`config.mk`:
```
export PLATFORM = ihp-sg13g2
export DESIGN_NAME = bin2bcd_8digit
export DESIGN_NICKNAME = d
export VERILOG_FILES = /design/src/rtl/bin2bcd_8digit.sv
export SDC_FILE = /design/constraint.sdc
export NUM_CORES = 1
export LEC_CHECK = 0
export BUFFER_PORTS_ARGS = -buffer_cell sg13g2_buf_4
export CAP_MARGIN = 20
export CORE_ASPECT_RATIO = 1.1
export CORE_MARGIN = 17
export CORE_UTILIZATION = 35
export DETAILED_ROUTE_END_ITERATION = 10
export PLACE_DENSITY_LB_ADDON = 0.15
export SYNTH_ARGS = -nofsm -noshare
export SYNTH_HDL_FRONTEND = slang
export SYNTH_SLANG_ARGS = --single-unit
export TNS_END_PERCENT = 1
```
`constraint.sdc`:
```
create_clock -name clk -period 1.7 [get_ports clk]
set_input_delay 0.085 -clock clk [delete_from_list [all_inputs] [get_ports clk]]
set_output_delay 0.085 -clock clk [all_outputs]
set_load 0.02 [all_outputs]
```
`src/rtl/bin2bcd_8digit.sv`:
```
// Sequential double-dabble converter: unsigned binary to eight packed BCD digits,
// one input bit per clock, with optional leading-zero blanking (digit code 4'hA).
module bin2bcd_8digit #(
  parameter int p_bin_width  = 27,
  parameter int p_blank_lead = 1
) (
  input  logic                   clk,
  input  logic                   rstn,
  input  logic                   i_start,
  input  logic [p_bin_width-1:0] i_bin,
  output logic                   o_busy,
  output logic                   o_valid,
  output logic [31:0]            o_bcd,
  output logic                   o_overflow
);

  localparam int          c_sr_w = 32 + p_bin_width;
  localparam logic [4:0]  c_last = 5'(p_bin_width - 1);
  localparam logic [31:0] c_max  = 32'd99_999_999;

  typedef enum logic [1:0] {IDLE, SHIFT, DONE} state_e;

  state_e              state_q;
  logic [c_sr_w-1:0]   sr_q;
  logic [c_sr_w-1:0]   sr_d;
  logic [4:0]          cnt_q;
  logic                ovf_q;
  logic                busy_q;
  logic                valid_q;
  logic [31:0]         bcd_q;
  logic                overflow_q;
  logic [31:0]         acc_adj;
  logic [31:0]         result_d;
  logic                lead;

  // Accumulator sits above the input bits, so one shift moves the input MSB into BCD bit 0.
  always_comb begin
    acc_adj = sr_q[c_sr_w-1 -: 32];
    for (int i = 0; i < 8; i++) begin
      if (acc_adj[i*4 +: 4] >= 4'd5) begin
        acc_adj[i*4 +: 4] = acc_adj[i*4 +: 4] + 4'd3;
      end
    end
    sr_d = {acc_adj, sr_q[p_bin_width-1:0]} << 1;
  end

  // Saturate on overflow, then blank leading zeros; digit 0 always stays visible.
  always_comb begin
    result_d = ovf_q ? 32'h9999_9999 : sr_q[c_sr_w-1 -: 32];
    lead     = (p_blank_lead != 0);
    for (int i = 7; i >= 1; i--) begin
      if (lead && (result_d[i*4 +: 4] == 4'h0)) begin
        result_d[i*4 +: 4] = 4'hA;
      end else begin
        lead = 1'b0;
      end
    end
  end

  always_ff @(posedge clk or negedge rstn) begin
    if (!rstn) begin
      state_q    <= IDLE;
      sr_q       <= '0;
      cnt_q      <= '0;
      ovf_q      <= 1'b0;
      busy_q     <= 1'b0;
      valid_q    <= 1'b0;
      bcd_q      <= 32'hAAAA_AAAA;
      overflow_q <= 1'b0;
    end else begin
      valid_q <= 1'b0;
      case (state_q)
        IDLE: begin
          if (i_start) begin
            sr_q    <= {32'd0, i_bin};
            cnt_q   <= '0;
            ovf_q   <= ({{(32-p_bin_width){1'b0}}, i_bin} > c_max);
            busy_q  <= 1'b1;
            state_q <= SHIFT;
          end
        end
        SHIFT: begin
          sr_q  <= sr_d;
          cnt_q <= cnt_q + 5'd1;
          if (cnt_q == c_last) begin
            state_q <= DONE;
          end
        end
        DONE: begin
          bcd_q      <= result_d;
          overflow_q <= ovf_q;
          valid_q    <= 1'b1;
          busy_q     <= 1'b0;
          state_q    <= IDLE;
        end
        default: state_q <= IDLE;
      endcase
    end
  end

  assign o_busy     = busy_q;
  assign o_valid    = valid_q;
  assign o_bcd      = bcd_q;
  assign o_overflow = overflow_q;

endmodule

```
==> results summary, run 1 <==
Summing every instance area after synthesis gives between 9000 and 10,000 um2. The slowest stage of the critical path is the sg13g2_dfrbpq_1 cell. Timing would allow up to 0.7292 GHz. For this design the static power due to leakage is 975.8 nW. The top cell type's share of synthesized area is 0.5323.

The critical path contains buffers and inverters numbering 5 combined. The path with the worst hold slack has its endpoint at sr_q[21]. The critical path data arrival time came out at 1.55 ns.

Post-CTS timing repair inserted 0 buffers for setup. The number of unique standard cell types used by synthesis is 31. The standard cell area after detailed placement came out at ~10,000 um2.

Of all cell types, the one taking the most synthesized area is sg13g2_dfrbpq_1. The sequential share of the synthesized area came out at 0.5323. The largest fanout of any net on the critical path is 8. After synthesis, the most frequently instantiated cells are sg13g2_o21ai_1 (104), sg13g2_dfrbpq_1 (102), sg13g2_nand2_1 (65). Headroom to the max-slew limit came out at 0.8649.

In this run, post-CTS repair resized a total of 0 instances. The most common cell in the synthesized netlist is sg13g2_o21ai_1. Ranked by total cell area, the synthesized netlist is headed by sg13g2_dfrbpq_1 (53%), sg13g2_o21ai_1 (10%), sg13g2_nand2_1 (5.0%). The average routed wire per standard cell came out at 25.22 um. In the final timing run, aggregate negative setup slack is 0 ns. The startpoint identified for the worst hold timing path is i_bin[21].

For this run, the number of Yosys warnings is 1. Counting the buffers created by CTS gives 17. STA classifies the critical path endpoint as a register. The endpoint identified for the worst register-to-register timing path is cnt_q[4]. The worst register-to-register path begins at state_q[0]. The die is ~190 um wide. VDD sags by at most 31,660 uV. Dividing the synthesized area by the synthesized cell count gives between 15 and 20 um2. The floorplan row count is 44.

The net switching power of the design came out at 2.353 mW. The initial detailed-routing violation count came out at 221. The cell count after synthesis came out at 586. The number of buffers added to fix hold violations after cts is 26. In this run the tool buffered the top-level ports with 64 buffer cells.

The number of buffers between clock root and the deepest sink came out at 2. The number of antenna-violating nets in the routed design came out at 0. The iteration count of the initial detailed-routing pass is 4. The number of ports placed on the die boundary came out at 65. Setup slack on the worst reg-to-reg path comes out at 0.33 ns. Clock latency on the worst-skew pair, taken at its later pin, is roughly 0.30 ns. The number of remaining DRC errors came out at 0.

The number of gates on the worst path with buffers counted is 7. Hold timing on the final database bottoms out at a slack of 0.02056 ns. The via count normalized by instance count is slightly above 6. The number of fill cells is 1,532.

TritonCTS built the clock tree. The ratio of cells with drive above 1 in the final layout came out at 0.1307. Detailed placement ended at an HPWL of 13.63 mm. The area added between synthesis and finish is 22.73%. The number of nets in the layout is around 740.

The via count of the first global-routing pass came out at 4,613. In the detailed route, the total length drawn on Metal4 is 161 um. STA classifies the critical path startpoint as a register. The required time of the critical path is 1.88 ns. The run finished, with violations left.

The critical path in this run is classified as reg -> reg. The cell depth of the worst min-delay path is 3. The portion of the clock cycle consumed by the worst path in the final layout is 0.8067. After layout, the design draws a total of 8.943 mW. The placer's final routability congestion estimate came out at 0.5027. The maximum cell stage delay along the critical path came out at between 0.2 and 0.25 ns.

The chip height came out at 205.8 um. The total congestion overflow after global routing is 0. The worst clock skew on the final layout is 0.006464 ns. The H-tree depth came out at 4. The number of diodes added for antenna fixing came out at 0. For the pin with the worst max-slew slack, the measured transition is 0.3387 ns.

The worst path needs 1.371 ns of the cycle, external delays included. The tree built by TritonCTS fans out to 102 sinks. The number of maximum-capacitance violations came out at 0. Setup repair after global routing left no endpoint under its margin. Of the total power, the clock network draws 0.241. The detailed-route via count is around 4,400.

For this block, wires on Metal2 add up to ~10 mm. Tap insertion was completed with 0 tapcells. The area of the core region came out at 25,870 um2. The total die area came out at 39,130 um2. The setup-violating endpoint count in the final report is 0. Clock tree synthesis selected as its root buffer the cell sg13g2_buf_8. The tightest min-delay check is of the in -> reg type. Traced cell by cell, the critical path runs through buf_1, inv_1, a21o_1, buf_1, buf_1, a22oi_1, inv_1. For this run, the leading register cell type out of synthesis is sg13g2_dfrbpq_1.

The number of antenna violations at the first check in global routing came to 0. The pin count of the biggest net entering global routing is 17. The cell that appears most often on the critical path is sg13g2_buf_1.

The final standard cell area without fillers came out at 11,520 um2. The critical path's top delay family is buffers and inverters. The effective utilization at floorplan came out at 0.3629.

The sequential group share of total power is 0.525. The max-fanout violation count is 1. The switching portion of total power came out at 0.2631. Counting every net in the synthesized netlist gives 616.

The clock-pin slew on the worst setup and hold paths came out at 0.03 ns. The portion of total power attributed to combinational logic came out at 0.234. The final wirelength is 18.13 mm. The number of failing hold endpoints at the final stage came out at 0.

The overall global routing resource usage came out at 0.06419. The power density over the cells is around 780 nW/um2. Summed over all nets, wire length on Metal3 after detailed routing comes to ~8 mm.

The global-route wire length before repair is 29.05 mm. In this run, synthesis produced a sequential element count of just over 100. The final max-slew violation count is 0. The checks that failed: max-fanout violations. The number of cells on the worst reg-to-reg path is 7. The internal power component came out at 6.590 mW.
-- through the flow --
step                cells  utilization  setup slack (ns)
floorplan             586            -            0.6631
global placement      666       0.3979            0.3935
detailed placement    666       0.3979            0.3322
CTS                   719       0.4454            0.3154
global route          719       0.4454            0.1456
finish                719       0.4454            0.3286
-- layout by cell type, fill, tap and decap left out, types with 11 or more instances in the layout --
master	n
sg13g2_dfrbpq_1	102
sg13g2_and2_1	20
sg13g2_buf_4	64
sg13g2_buf_1	61
sg13g2_nand2_1	65
sg13g2_a21o_1	15
sg13g2_nor2_1	30
sg13g2_nor3_1	25
sg13g2_a22oi_1	27
sg13g2_inv_1	51
sg13g2_o21ai_1	104
sg13g2_buf_16	16
sg13g2_a21oi_1	37
sg13g2_nand3_1	11
sg13g2_dlygate4sd3_1	26
-- tightest hold or removal path, stage by stage --
cell	delay, ns
sg13g2_buf_4	0.06
sg13g2_a21oi_1	0.07
sg13g2_o21ai_1	0.06
-- state kept, by name (all words and copies together), names as in the netlist --
signal,flops
cnt_q,5
o_bcd,32
o_busy,1
o_overflow,1
o_valid,1
ovf_q,1
sr_q,59
state_q,2
-- worst max path at each step --
stage | slack (ns) | startpoint | to
floorplan | 0.66 | sr_q[55] | o_bcd[5]
global placement | 0.39 | state_q[0] | cnt_q[3]
detailed placement | 0.33 | state_q[0] | cnt_q[4]
CTS | 0.32 | state_q[0] | cnt_q[4]
global route | 0.15 | state_q[0] | sr_q[26]
finish | 0.33 | state_q[0] | cnt_q[4]
-- metal layers --
layer,part of all wire,global-route usage,up-vias
Metal5,0,0,-
Metal3,0.45,0.1031,37
Metal1,-,-,2318
Metal2,0.54,0.1600,2007
Metal4,0.0089,0,0
-- power groups by stage --
stage / sequential, mW / clock [mW] / combinational [mW]
6_report: 4.70 / 2.16 / 2.09
5_1_grt: 4.77 / 2.30 / 2.36
4_1_cts: 4.70 / 2.20 / 2.11
3_5_place_dp: 4.72 / 0 / 2.06
3_3_place_gp: 4.70 / 0 / 2.02
2_1_floorplan: 4.49 / 0 / 1.75
-- kinds of logic (layout without fill, tap and decap cells) --
group | count (synthesis) | after routing | synth area share
AO/OA/AOI/OAI | 183 | 183 | 0.1878
flip-flops | 102 | 102 | 0.5323
multiplexers | 4 | 4 | 0.007732
buffers and inverters | 93 | 226 | 0.08002
XOR/XNOR | 7 | 7 | 0.01082
AND/OR/NAND/NOR | 197 | 197 | 0.1813
-- area by class of cell --
| cell class | instances | area (um2) | area share |
|---|---|---|---|
| clock buffers | 17 | 749.3 | 0.06504 |
| inverters | 42 | 230.4 | 0.02000 |
| flip-flops and latches | 102 | 4997 | 0.4337 |
| repair buffers | 157 | 1851 | 0.1606 |
| multi-input cells | 391 | 3640 | 0.3159 |
| clock inverters | 10 | 54.43 | 0.004724 |
No activity file was read; power rests on OpenSTA's default activity.
==> run 2, diff against run 1 <==
- clock period: 1.7 -> 1.2 ns (I/O delays scaled with it)
==> results summary, run 2 (synthesized netlist as in run 1, its figures left out) <==
The number of ports placed on the die boundary is 65 (unchanged). The root buffer selected by CTS is sg13g2_buf_8. Leaving out fill and tap cells, the most frequent cells in the layout are sg13g2_o21ai_1 (104), sg13g2_dfrbpq_1 (102), sg13g2_buf_1 (72), sg13g2_buf_4 (67), sg13g2_nand2_1 (65).

The total congestion overflow after global routing is 0 (unchanged). The number of tap cells added at floorplan is 0 (unchanged). The critical path data arrival time is 1.30 ns (-0.25 ns). Compared with the post-synthesis result, the final layout area differs by 26.86%. The cell total after placement is 695 (+4.4%).

The library cell used most frequently in the layout, excluding fill and tap cells, is sg13g2_o21ai_1. The via count of the first global-routing pass was 4,689 (+1.6%). The max-fanout violation count came out at 1 (unchanged).

The number of buffers between clock root and the deepest sink came out at 2 (unchanged). The number of maximum-capacitance violations is 0 (unchanged). The H-tree depth is 4 (unchanged). The number of diodes added for antenna fixing came out at 0 (unchanged). The global-route wire length before repair is 29.40 mm (+1.2%).

The number of nets in the layout was 772 (+4.2%). The number of antenna violations at the first check in global routing is 0 (unchanged). The largest fanout of any net on the critical path came out at 8 (unchanged). The effective utilization at floorplan came to 0.3629 (unchanged). The fmax is 0.8858 GHz (+21%). The required time of the critical path came to 1.37 ns (-0.51 ns).

The pin count of the biggest net entering global routing is 17 (unchanged). The via count normalized by instance count came out at 5.983 (-1.4%). The utilization after layout was 0.4604 (+0.01501). The post-layout worst setup margin came to 0.07107 ns (-0.2575 ns). The time the worst path needs with I/O delays and setup is 1.129 ns (-0.2425 ns).

The number of failing hold endpoints at the final stage came to 0 (unchanged). The post-CTS setup-driven buffer insertion count is 0 (unchanged). The final wirelength came out at 18.43 mm (+1.6%). The maximum VDD drop is 44,690 uV (+41%). The area of the core region is 25,870 um2 (unchanged). The leakage power summed over all cells came to 953.1 nW (-2.3%).

The iteration count of the initial detailed-routing pass came to 4 (unchanged). The floorplan row count came out at 44 (unchanged). The final reports fail on max-fanout violations. The max-slew headroom at the worst pin is 0.8970 (+0.03206). The total negative setup slack came to 0 ns (unchanged). The number of remaining DRC errors is 0 (unchanged). The clock insertion delay at the later pin of the skew report is 0.30 ns (about the same). The chip height is 205.8 um (unchanged). The initial detailed-routing violation count came to 254 (+15%). The detailed-placement wirelength estimate is 13.93 mm (+2.2%). The power density over the cells came out at 1086 nW/um2 (+40%). The placer's final routability congestion estimate is 0.5046 (+0.38%).

The number of antenna-violating nets in the routed design is 0 (unchanged). The top register by number of flip-flops is sr_q. The ratio of cells with drive above 1 in the final layout came out at 0.1520 (+0.02126). The area used by sequential logic in the layout is 4997 um2 (unchanged). The total die area came out at 39,130 um2 (unchanged).

The detailed-route via count was 4,487 (+2.9%). STA classifies the critical path endpoint as a register. The number of fill cells is 1,546 (+0.91%). The number of buffers added on ports is 64 (unchanged). The standard cell area after detailed placement came out at 10,630 um2 (+3.3%).

The final max-slew violation count is 0 (unchanged). The actual transition at the worst max-transition pin came out at 0.2583 ns (-0.08038 ns). The die width is 190.2 um (unchanged). The setup-violating endpoint count in the final report is 0 (unchanged). The average routed wire per standard cell came out at 24.57 um (-2.6%).

TritonCTS built the clock tree. The run finished, with violations left. The post-placement setup slack is 0.02513 ns (-0.3071 ns).

The non-filler instance count after layout is 750 (+4.3%). The class of the worst hold path is in -> async. The clock-pin slew on the worst setup and hold paths came out at 0.03 ns (about the same). The total area of multi-input combinational cells is 3649 um2 (+0.25%). The critical path is of the reg -> reg type. The overall global routing resource usage is 0.06479 (+0.0005999). The number of CTS-inserted buffers is 17 (unchanged).

The worst clock skew on the final layout came out at 0.004421 ns (-0.002043 ns). The portion of the clock cycle consumed by the worst path in the final layout is 0.9408 (+0.1340). The clock sink total is 102 (unchanged).

STA classifies the critical path startpoint as a register. The final standard cell area without fillers came out at 11,910 um2 (+3.4%). The flip-flop count of the largest register, all copies and words added came out at 59 (unchanged). Setup repair after global routing could not meet its margin everywhere. The internal reg-to-reg setup slack was 0.07 ns (-0.26 ns).
-- run 2: cell types whose count changed in the layout (fill, tap and decap cells not counted), sizes merged --
cell and delta:
dlygate4sd3 +2, buf +29
-- run 2: worst paths after layout --
kind	startpoint	end	cells after the start
min reg2reg	sr_q[9]	sr_q[9]	2
max	ovf_q	o_bcd[5]	4
min in group clk	sr_q[9]	sr_q[9]	2
min	rstn	sr_q[13]	2
max in group asynchronous	rstn	o_bcd[31]	3
max reg2reg	ovf_q	o_bcd[5]	4
-- run 2: routing by layer --
metal / vias to the layer above / share of wire / routed length (um) / GRT usage
Metal1: 2393 / - / - / -
Metal2: 2029 / 0.53 / 9834 / 0.1614
Metal3: 65 / 0.45 / 8226 / 0.1035
Metal4: 0 / 0.020 / 367 / 0.0008006
Metal5: - / 0 / 0 / 0
-- run 2: worst max-delay path, stage by stage (launching register included) --
cell and delay, ns:
sg13g2_dfrbpq_1 0.27, sg13g2_nor3_2 0.15, sg13g2_nand4_1 0.18, sg13g2_nor4_2 0.27, sg13g2_a21oi_1 0.13
-- run 2: per-stage QoR --
stage | power, mW | hold WS, ns
after floorplan | 8.838 | 0.1570
after global placement | 9.781 | 0.2692
after detailed placement | 9.880 | 0.2696
after CTS | 13.02 | 0.07176
after global routing | 13.63 | 0.07460
final | 12.94 | 0.07717
-- run 2: report_power, final --
part | internal, mW | switching, mW
logic | 1.54 | 1.81
registers | 5.97 | 0.580
clock network | 2.02 | 1.02
-- run 2: what timing repair did --
action,4_1_cts,5_1_grt
endpoints found under the hold margin,28,0
hold buffers,28,0
resized for setup,0,5
setup endpoints to repair,0,13
-- run 2: layout make-up --
type	count	area share
clock inverters	10	0.004570
repair buffers	188	0.1872
clock buffers	17	0.06292
inverters	42	0.01935
flip-flops and latches	102	0.4196
multi-input cells	391	0.3064
==> run 3, diff against run 2 <==
- HOLD_SLACK_MARGIN: unset -> 0.02
- PLACE_DENSITY_LB_ADDON: 0.15 -> unset
==> results summary, run 3 (synthesized netlist as in run 1, its figures left out) <==
STA classifies the critical path endpoint as a register. Setup repair after global routing left no endpoint under its margin. The flip-flop count of the largest register, all copies and words added was 59 (unchanged). The non-filler instance count after layout is 746 (-0.53%). The die width is 190.2 um (unchanged).

The portion of the clock cycle consumed by the worst path in the final layout is 0.9074 (-0.03341). The time the worst path needs with I/O delays and setup came out at 1.089 ns (-0.04009 ns). Leaving out fill and tap cells, the most frequent cells in the layout are sg13g2_o21ai_1 (104), sg13g2_dfrbpq_1 (101), sg13g2_buf_1 (70), sg13g2_buf_4 (67), sg13g2_nand2_1 (65). The number of antenna violations at the first check in global routing came to 0 (unchanged).

The final standard cell area without fillers came out at 11,880 um2 (-0.27%). The post-CTS setup-driven buffer insertion count came out at 0 (unchanged). The final wirelength is 18.42 mm (about the same).

The clock-pin slew on the worst setup and hold paths came out at 0.03 ns (about the same). The number of buffers added on ports came out at 64 (unchanged). The cell total after placement is 690 (-0.72%).

The global-route wire length before repair is 29.88 mm (+1.6%). The CTS tree is done. The power density over the cells is 1083 nW/um2 (-0.33%). The maximum VDD drop came out at 24,530 uV (-45%). The detailed-route via count is 4,614 (+2.8%). The max-slew headroom at the worst pin is 0.8957 (-0.001224).

The largest fanout of any net on the critical path is 7 (-1). The effective utilization at floorplan is 0.3629 (unchanged). The flow ran to the end, but the final reports show violations. The area added between synthesis and finish is 26.52%. The actual transition at the worst max-transition pin came to 0.2614 ns (+0.003067 ns). The pin count of the biggest net entering global routing came to 17 (unchanged).

The placer's final routability congestion estimate came out at 0.5118 (+1.4%). The post-placement setup slack is 0.05575 ns (+0.03062 ns). The clock insertion delay at the later pin of the skew report is 0.30 ns (about the same). The leakage power summed over all cells was 963.5 nW (+1.1%). The number of failing hold endpoints at the final stage was 0 (unchanged).

STA classifies the critical path startpoint as a register. The utilization after layout came out at 0.4592 (-0.001263). The post-layout worst setup margin came out at 0.1112 ns (+0.04009 ns). The ratio of cells with drive above 1 in the final layout came out at 0.1475 (-0.004547). Leaving out fill and tap cells, the most frequent cell in the layout is sg13g2_o21ai_1.

The min-delay analysis places its worst path in the category reg -> reg. The number of nets in the layout came out at 768 (-0.52%). The number of maximum-capacitance violations was 0 (unchanged).

The via count normalized by instance count came out at 6.185 (+3.4%). The number of ports placed on the die boundary is 65 (unchanged). The number of antenna-violating nets in the routed design came to 0 (unchanged).

The number of CTS-inserted buffers is 17 (unchanged). The average routed wire per standard cell came out at 24.70 um (+0.51%). The number of buffers between clock root and the deepest sink was 2 (unchanged). The chip height is 205.8 um (unchanged). The overall global routing resource usage is 0.06552 (+0.0007249). The via count of the first global-routing pass came out at 4,790 (+2.2%). The worst clock skew on the final layout is 0.01072 ns (+0.006298 ns). The area of the core region came out at 25,870 um2 (unchanged).

The clock sink total is 102 (unchanged). The number of tap cells added at floorplan is 0 (unchanged). The floorplan row count is 44 (unchanged).

The total negative setup slack is 0 ns (unchanged). The final reports fail on max-fanout violations. sr_q holds more flip-flops than any other register. The critical path data arrival time was 1.26 ns (-0.04 ns).

The total die area came to 39,130 um2 (unchanged). The root buffer selected by CTS is sg13g2_buf_8. The total congestion overflow after global routing is 0 (unchanged). The H-tree depth was 4 (unchanged). The max-fanout violation count came out at 1 (unchanged). The initial detailed-routing violation count is 252 (-0.79%). The critical path in this run is classified as reg -> reg.

The detailed-placement wirelength estimate is 14.05 mm (+0.88%). The fmax is 0.9184 GHz (+3.7%). The final max-slew violation count is 0 (unchanged). The number of remaining DRC errors came out at 0 (unchanged).

The iteration count of the initial detailed-routing pass is 4 (unchanged). The number of diodes added for antenna fixing is 0 (unchanged). The required time of the critical path came to 1.37 ns (about the same). The setup-violating endpoint count in the final report is 0 (unchanged). The standard cell area after detailed placement is 10,600 um2 (-0.36%).
[run 3: cell count changes in the layout (fill, tap and decap cells not counted), sizes merged]
cell,previous run,this run
buf,177,172
dlygate4sd3,28,29
[run 3: layout make-up]
class | count | area (um2)
timing repair buffer | 184 | 2205
inverter | 42 | 230.4
clock buffer | 17 | 749.3
clock inverter | 10 | 54.43
fill | 1512 | 13990
multi-input combinational | 391 | 3640
sequential | 102 | 4999
[run 3: path summary, 6_finish.rpt]
path / start / endpoint / slack, ns / depth (start not counted)
hold reg to reg: o_bcd[23] / o_bcd[23] / 0.28 / 2
setup reg to reg: state_q[0] / sr_q[34] / 0.11 / 7
min in group asynchronous: rstn / sr_q[32] / 0.37 / 2
max in group asynchronous: rstn / sr_q[1] / 0.35 / 4
hold / removal: o_bcd[23] / o_bcd[23] / 0.28 / 2
setup / recovery: state_q[0] / sr_q[34] / 0.11 / 7
[run 3: what timing repair did]
action / in CTS / in global routing
hold endpoints to repair: 29 / 0
setup endpoints to repair: 0 / 7
gates resized for setup: 0 / 2
hold buffers: 29 / 0
[run 3: metal layers]
metal / wire (um) / global-route usage
Metal2: 9572 / 0.1642
Metal3: 8155 / 0.1039
Metal4: 696 / 0.0008006
Metal5: 0 / 0
[run 3: worst max-delay path, stage by stage, from the launching register on]
cell             delay (ns)
sg13g2_dfrbpq_2        0.21
sg13g2_buf_1           0.11
sg13g2_nand2b_1        0.11
sg13g2_buf_2           0.14
sg13g2_buf_1           0.13
sg13g2_nor3_1          0.12
sg13g2_o21ai_1         0.09
sg13g2_o21ai_1         0.05
[run 3: through the flow]
step                power (mW)  hold slack (ns)
floorplan                8.838           0.1570
global placement         9.644           0.2663
detailed placement       9.779           0.2699
CTS                      12.90           0.2836
global route             13.54           0.2921
finish                   12.86           0.2813
[run 3: report_power, final]
group | switching [mW] | total [mW] | internal (mW)
Combinational | 1.81 | 3.28 | 1.48
Clock | 1.00 | 3.02 | 2.02
Sequential | 0.583 | 6.55 | 5.97
Total | 3.39 | 12.9 | 9.47
